[src/rtl/alu_result_stage.sv]
// ALU result register stage: NZCV derivation, status register, writeback handshake.
// Define ALU_RES_SKID_EN for a 2-entry skid buffer with a registered in_ready.
module alu_result_stage #(
    parameter int unsigned BITS  = 16,
    parameter int unsigned RA_W  = 3,
    parameter int unsigned CNT_W = 16
) (
    input  logic             clk,
    input  logic             rst_n,
    input  logic             flush,
    input  logic             in_valid,
    output logic             in_ready,
    input  logic [2:0]       in_sel,
    input  logic [BITS-1:0]  in_out,
    input  logic             in_cout,
    input  logic             in_statv,
    input  logic [RA_W-1:0]  in_rd,
    input  logic             in_setf,
    output logic             wb_valid,
    input  logic             wb_ready,
    output logic [RA_W-1:0]  wb_rd,
    output logic [BITS-1:0]  wb_data,
    output logic [3:0]       flags,
    output logic [CNT_W-1:0] retired
);

    logic             accept;
    logic             xfer;
    logic             sel_unused;
    logic [3:0]       flags_q, flags_d;
    logic [CNT_W-1:0] retired_q, retired_d;
    logic             main_v_q, main_v_d;
    logic [BITS-1:0]  main_data_q, main_data_d;
    logic [RA_W-1:0]  main_rd_q, main_rd_d;

    // Only Sel[2] (logic vs arithmetic) affects flag derivation.
    assign sel_unused = ^in_sel[1:0];

    assign accept = in_valid & in_ready & ~flush;
    assign xfer   = main_v_q & wb_ready;

    always_comb begin
        flags_d = flags_q;
        if (accept && in_setf) begin
            flags_d = {in_out[BITS-1], (in_out == '0),
                       ~in_sel[2] & in_cout, ~in_sel[2] & in_statv};
        end
    end

    assign retired_d = retired_q + {{(CNT_W-1){1'b0}}, xfer};

`ifdef ALU_RES_SKID_EN
    logic             skid_v_q, skid_v_d;
    logic [BITS-1:0]  skid_data_q, skid_data_d;
    logic [RA_W-1:0]  skid_rd_q, skid_rd_d;

    assign in_ready = ~skid_v_q;

    // Main register refills from the skid slot first to keep ordering;
    // the skid slot only fills while main is stalled.
    always_comb begin
        main_v_d    = main_v_q;
        main_data_d = main_data_q;
        main_rd_d   = main_rd_q;
        skid_v_d    = skid_v_q;
        skid_data_d = skid_data_q;
        skid_rd_d   = skid_rd_q;
        if (flush) begin
            main_v_d = 1'b0;
            skid_v_d = 1'b0;
        end else if (!main_v_q || xfer) begin
            if (skid_v_q) begin
                main_v_d    = 1'b1;
                main_data_d = skid_data_q;
                main_rd_d   = skid_rd_q;
                skid_v_d    = accept;
                if (accept) begin
                    skid_data_d = in_out;
                    skid_rd_d   = in_rd;
                end
            end else begin
                main_v_d = accept;
                if (accept) begin
                    main_data_d = in_out;
                    main_rd_d   = in_rd;
                end
            end
        end else if (accept) begin
            skid_v_d    = 1'b1;
            skid_data_d = in_out;
            skid_rd_d   = in_rd;
        end
    end

    always_ff @(posedge clk or negedge rst_n) begin
        if (!rst_n) begin
            skid_v_q    <= 1'b0;
            skid_data_q <= '0;
            skid_rd_q   <= '0;
        end else begin
            skid_v_q    <= skid_v_d;
            skid_data_q <= skid_data_d;
            skid_rd_q   <= skid_rd_d;
        end
    end
`else
    assign in_ready = ~main_v_q | wb_ready;

    always_comb begin
        main_v_d    = main_v_q;
        main_data_d = main_data_q;
        main_rd_d   = main_rd_q;
        if (flush) begin
            main_v_d = 1'b0;
        end else if (accept) begin
            main_v_d    = 1'b1;
            main_data_d = in_out;
            main_rd_d   = in_rd;
        end else if (xfer) begin
            main_v_d = 1'b0;
        end
    end
`endif

    always_ff @(posedge clk or negedge rst_n) begin
        if (!rst_n) begin
            main_v_q    <= 1'b0;
            main_data_q <= '0;
            main_rd_q   <= '0;
            flags_q     <= '0;
            retired_q   <= '0;
        end else begin
            main_v_q    <= main_v_d;
            main_data_q <= main_data_d;
            main_rd_q   <= main_rd_d;
            flags_q     <= flags_d;
            retired_q   <= retired_d;
        end
    end

    assign wb_valid = main_v_q;
    assign wb_data  = main_data_q;
    assign wb_rd    = main_rd_q;
    assign flags    = flags_q;
    assign retired  = retired_q;

endmodule

[config.mk]
export PLATFORM = ihp-sg13g2
export DESIGN_NAME = alu_result_stage
export DESIGN_NICKNAME = d
export VERILOG_FILES = /design/src/rtl/alu_result_stage.sv
export SDC_FILE = /design/constraint.sdc
export NUM_CORES = 1
export LEC_CHECK = 0
export BUFFER_PORTS_ARGS = -buffer_cell sg13g2_buf_1
export CORE_UTILIZATION = 49
export DETAILED_ROUTE_END_ITERATION = 8
export GPL_ROUTABILITY_DRIVEN = 0
export PLACE_DENSITY = 0.91
export SETUP_SLACK_MARGIN = 0.05
export SLEW_MARGIN = 10
export SYNTH_ARGS = -nofsm -noshare
export SYNTH_HDL_FRONTEND = slang
export SYNTH_SLANG_ARGS = --single-unit
[constraint.sdc]
create_clock -name clk -period 1.15 [get_ports clk]
set_input_delay 0.115 -clock clk [delete_from_list [all_inputs] [get_ports clk]]
set_output_delay 0.115 -clock clk [all_outputs]
set_load 0.01 [all_outputs]
==> reports/qor.yml, run 1 <==
ant_nets: 0
numClockSinks: 40
worstMarginPinSlew_ps: 231
setup_viol: 0
fin_cells: 215
clockBufferDepth: 2
clock-root-buffer: "buf_4"
netlist-cell-type-count: 20
seq_area_frac_synth_pct: 65.2
clock_latency_ps: 220
cts_tree: "done"
grt_usage_pct: 6.32
hold_path.class: "input port to flop"
cts_buffers: 9
hpwl_mm: 4.55
synth_comb_area_leader: "multiplexers"
start_util_pct: 51.1
dp_cells: 204
whs_path_depth: 2
r2r_setup_slack_ps: 140
antenna_found_initial: 0
grt_overflow: 0
endpoint: "retired[11]"
maxSlewHeadroom_pct: 90.8
hold_viol: 0
worstPathArrival_ps: 1110
syn_area_um2: 3010
wl_per_cell_um: 25.2
ys_ff_latch: 40
vias: 1159
port_buffers: 68
diodes: 0
die_y_um: 113
fin_nets: 247
routedLengthmetal2_mm: 2.84
grt_first_pass_wirelength_mm: 8.53
drive_gt1_share_pct: 10.2
viasPerCell: 5.39
dieArea_um2: 12800
critPathMaxFanout: 6
path_class: "flop to flop"
reg2reg_to: "retired[11]"
post-route-period-util_pct: 87.8
final.setup.tns_ps: 0
ir_worst_vdd_mv: 4.87
first_iter_violations: 61
synth_compound_area_share_pct: 1.21
wl_metal3_mm: 2.57
yosys.area_share.simple_pct: 12.1
synth_warnings: 1
syn_area_per_cell_um2: 24.4
dr.pass1.iters: 4
postSynthCellCount: 123
final.min_clock_period_ps: 1010
rows: 20
h-tree-depth: 3
core_um2: 5880
drc: 0
tapCellCount: 0
die_w_um: 113
grt_start_max_net_pins: 9
timing.rr.start: "wb_valid"
fmax_mhz: 990
p_per_area_nw_per_um2: 850
grt_pass1_vias: 1304
synth_fp_nets: 153
p_leak_nw: 155
fin_skew_ps: 3.31
timing.hold.ws_ps: 35.6
outcome: "finished clean"
wl_mm: 5.43
worst_r2r_path_depth: 4
rsz0062_at_grt: "true"
critPathLaunchType: "flop"
ios: 71
clkTransAtPathRegs_ps: 40
drv_fanout: 0
drv_cap: 0
synth_xor_xnor_area_share_pct: 7.72
critPathLaunch: "wb_valid"
required_ps: 1250
metal4_length_um: 18
area_delta_synth_final_pct: 25.5
synthMuxAreaShare_pct: 12.1
maxSlewViolCount: 0
endpoint_kind: "flop"
-- worst max-delay path: stages, from the launching register on --
cell and delay, ps:
dfrbpq_2 210, nand4_1 180, nor4_2 250, nand3_1 140
xnor2_1 110
-- logic make-up (layout without fill, tap and decap cells) --
kind of cell	after synthesis	after routing
xor+xnor	16	16
flops	40	40
compound gates	4	4
buf+inv	6	98
simple gates	37	37
mux	20	20
-- final cells by class --
type                    count  area, µm²
clock buffers               9        131
fillers                   286       2100
inverters                   3       16.3
multi-input cells          77        996
flip-flops and latches     40       1960
repair buffers             86        668
-- through the flow --
step	util, %	cell area (µm²)	total power [mW]	setup WS, ps
floorplan	-	3010	2.43	131
global placement	61.4	3610	2.65	101
detailed placement	61.4	3610	2.67	59.9
CTS	63.6	3740	3.23	52.1
global route	64.2	3770	3.35	32.8
finish	64.2	3770	3.21	140
-- cell usage after synthesis (all sizes together) --
cell	count	area share, %
a21oi	1	0.30
and2	1	0.30
and4	1	0.48
buf	3	1.2
dfrbpq	40	65
inv	3	0.54
mux2	20	12
nand2	10	2.4
nand2b	4	1.2
nand3	6	1.8
nand4	5	1.8
nor2	2	0.48
nor3	1	0.30
nor4	6	2.9
o21ai	3	0.91
or2	1	0.36
xnor2	12	5.8
xor2	4	1.9
-- how the worst min path moves through the flow --
| stage | start | slack [ps] | end |
|---|---|---|---|
| 3_5_place_dp | flush | 260 | wb_valid |
| 3_3_place_gp | flush | 240 | wb_valid |
| 5_1_grt | flush | 20 | wb_valid |
| 4_1_cts | flush | 30 | wb_valid |
| 2_1_floorplan | flush | 170 | wb_valid |
| 6_report | flush | 40 | wb_valid |
-- cells in the final DEF, fill, tap and decap left out, drive strengths merged --
cell / n
nand4: 5
inv: 3
or2: 1
buf: 95
nand3: 6
nand2b: 4
nor3: 1
a21oi: 1
nor4: 6
o21ai: 3
xor2: 4
nand2: 10
dfrbpq: 40
and4: 1
xnor2: 12
nor2: 2
mux2: 20
and2: 1
-- flip-flops by register name, summed over array words and instances, names as in the netlist --
name and count:
wb_rd 3, flags 4, retired 16, wb_valid 1
wb_data 16
-- what timing repair did --
item / 4_1_cts / 5_1_grt
setup buffers: 0 / 2
resized for setup: 0 / 5
hold buffers: 0 / 0
endpoints found under the setup margin: 0 / 22
hold endpoints to repair: 0 / 0
-- report_power, final --
| group | switching (mW) | total [mW] | internal, mW |
|---|---|---|---|
| logic | 0.202 | 0.404 | 0.202 |
| registers | 0.0945 | 2.24 | 2.14 |
| clock network | 0.282 | 0.568 | 0.286 |
| total | 0.578 | 3.21 | 2.63 |
-- per-layer routing --
layer   up-vias  GRT usage, %  share of wire [%]
Metal3        8          10.1                 47
Metal4        0             0               0.33
Metal2      502          15.9                 52
Metal5        -             0                  0
Metal1      649             -                  -
(Power assumes the default switching activity.)
==> run 2: changes to the inputs <==
--- a/config.mk
+++ b/config.mk
@@ -5,11 +5,12 @@
 export SDC_FILE = /design/constraint.sdc
 export NUM_CORES = 1
 export LEC_CHECK = 0
+export ABC_AREA = 1
 export BUFFER_PORTS_ARGS = -buffer_cell sg13g2_buf_1
-export CORE_UTILIZATION = 49
+export CORE_UTILIZATION = 48
 export DETAILED_ROUTE_END_ITERATION = 8
-export GPL_ROUTABILITY_DRIVEN = 0
-export PLACE_DENSITY = 0.91
+export GPL_TIMING_DRIVEN = 0
+export PLACE_DENSITY = 0.9
 export SETUP_SLACK_MARGIN = 0.05
 export SLEW_MARGIN = 10
 export SYNTH_ARGS = -nofsm -noshare
==> run 2 against run 1 <==
Utilization up 2.6 points. Die area up 0.41%. Clock-buffer cell count up 7. Global-route usage up 0.82 points. Via count up 16%. Flip-flop and latch count unchanged. Critical endpoint is now retired[15]. Hold slack better by 18 ps. The flow now finishes with violations (setup timing). Sequential power about the same. Critical path depth up 6.
==> reports/qor.yml, run 2 <==
grt_usage_pct: 7.15
fin_skew_ps: 4.68
violations: "setup timing"
drc: 0
critPathLaunchType: "flop"
first_iter_violations: 58
vias: 1339
syn_area_per_cell_um2: 21.3
synth_warnings: 1
die_y_um: 114
synthTopCellsByCount: "40 x dfrbpq_1, 18 x inv_1, 14 x o21ai_1, 12 x mux2_1, 12 x nand2_1"
h-tree-depth: 3
maxSlewViolCount: 0
setup_viol: 7
gp_congestion: 0.575
ios: 71
ys_ff_latch: 40
clock-root-buffer: "buf_4"
rsz0062_at_grt: "true"
cts_buffers: 9
seq_area_frac_synth_pct: 66.1
synth_area_leaders: "dfrbpq_1 66%, mux2_1 7.3%, o21ai_1 4.3%"
endpoint_kind: "flop"
wl_per_cell_um: 24.4
worst_slack_ps: -263
synth_top_cell_by_area: "dfrbpq_1"
grt_first_pass_wirelength_mm: 9.79
synth.most_common_cell: "dfrbpq_1"
hold_viol: 0
drv_cap: 0
p_int_mw: 2.69
crit_path_top_delay_cell: "dfrbpq_2"
critPathLaunch: "wb_valid"
dieArea_um2: 12900
outcome: "finished, violations left"
drv_fanout: 0
port_buffers: 68
fin_nets: 282
hold_path.class: "input port to flop"
post-route-period-util_pct: 123
pwr-share-comb_pct: 12.6
p_seq_share_pct: 66.9
ir_worst_vdd_mv: 6.31
pwr-share-clk_pct: 20.5
ant_nets: 0
tapCellCount: 0
postCtsHoldBufs: 0
slowest_delay_ps: 190
critPathMaxFanout: 5
wl_mm: 6.26
switching_share_pct: 19.0
cp_cell_sequence: "nand3_1, nor3_2, nand4_1, nor3_2, nand4_1, buf_2, nor3_2, nand3_1, nand2_1, nand2_1"
synthFlopType: "dfrbpq_1"
netlist-cell-type-count: 18
core_um2: 5910
fmax_mhz: 708
final_cell_mix: "103 x buf_1, 38 x dfrbpq_1, 18 x inv_1"
rows: 20
viasPerCell: 5.21
grt_pass1_vias: 1486
timing.hold.ws_ps: 54.0
required_ps: 1260
clockBufferDepth: 2
fin_util_pct: 66.8
synth_top_cell_area_share_pct: 66.1
netSwitchingPower_mw: 0.629
syn_area_um2: 2960
timing.rr.start: "wb_valid"
clkTransAtPathRegs_ps: 40
start_util_pct: 50.1
p_leak_nw: 148
cp_common_cell: "nor3_2"
cts_tree: "done"
synth_fp_nets: 169
worstMarginPinSlew_ps: 230
numClockSinks: 40
path_class: "flop to flop"
drive_gt1_share_pct: 10.5
grt_start_max_net_pins: 9
die_w_um: 114
dr.pass1.iters: 4
hpwl_mm: 4.54
final.min_clock_period_ps: 1410
worstPathArrival_ps: 1520
p_per_area_nw_per_um2: 840
diodes: 0
grt_overflow: 0
postSynthCellCount: 139
maxSlewHeadroom_pct: 90.8
antenna_found_initial: 0
final_common_cell: "buf_1"
area_delta_synth_final_pct: 33.4
clock_latency_ps: 220
min-delay-start: "flush"
## run 2: cell types whose count changed after synthesis, sizes merged, moves of 2 or more
cell,previous run,this run
nor2b,0,8
nor4,6,2
mux2,20,12
nand2,10,12
a21oi,1,3
xnor2,12,5
inv,3,18
nor3,1,4
nand2b,4,1
o21ai,3,14
## run 2: critical path: cells and delay by family (launching register included)
family | cells | cell delay [ps]
buf+inv | 1 | 110
simple gates | 9 | 990
flops | 1 | 190
## run 2: final timing paths
path | slack (ps) | endpoint | depth (start not counted)
setup reg to reg | -260 | retired[15] | 10
setup / recovery | -260 | retired[15] | 10
min in group asynchronous | 260 | wb_data[4] | 2
hold / removal | 50 | wb_valid | 2
max in group asynchronous | 530 | flags[0] | 3
hold reg to reg | 290 | retired[10] | 1
## run 2: logic make-up (layout without fill, tap and decap cells)
group | count (synthesis) | count (layout) | share of synthesized area (%)
compound gates | 17 | 17 | 5.21
simple gates | 39 | 39 | 12.4
mux | 12 | 12 | 7.35
flops | 40 | 40 | 66.1
xor+xnor | 10 | 10 | 4.90
buf+inv | 21 | 139 | 4.04
## run 2: metal layers
layer	routed length, µm	global-route usage, %	vias up
Metal1	-	-	725
Metal2	3330	17.8	601
Metal3	2870	11.5	11
Metal4	64	0	2
Metal5	0	0	-
## run 2: through the flow
step           area [µm²]  setup WS [ps]  instances  power, mW  TNS (ps)
2_1_floorplan        2970           -393        139       2.42     -1630
3_3_place_gp         3460           -579        207       2.61     -7530
3_5_place_dp         3530           -608        216       2.63     -5800
4_1_cts              3950           -306        262       3.34     -2370
5_1_grt              3950           -397        257       3.45     -2150
6_report             3950           -263        257       3.32     -1200
## run 2: repair_timing
action | in CTS | in global routing
setup buffers | 33 | 13
endpoints found under the setup margin | 26 | 23
gates resized for setup | 7 | 10
hold endpoints to repair | 0 | 0
pin swaps | 9 | 10
## run 2: layout make-up
class,instances,area [µm²]
buffer,2,16.3
fill,275,1960
sequential,40,1960
timing repair buffer,103,797
clock buffer,16,181
multi-input combinational,78,898
inverter,18,98.0
## run 2: power by group through the flow
stage,sequential [mW],clock [mW],combinational (mW)
after global routing,2.24,0.742,0.467
after detailed placement,2.24,0,0.392
after global placement,2.24,0,0.371
after floorplan,2.27,0,0.148
after CTS,2.22,0.696,0.423
final,2.22,0.680,0.418
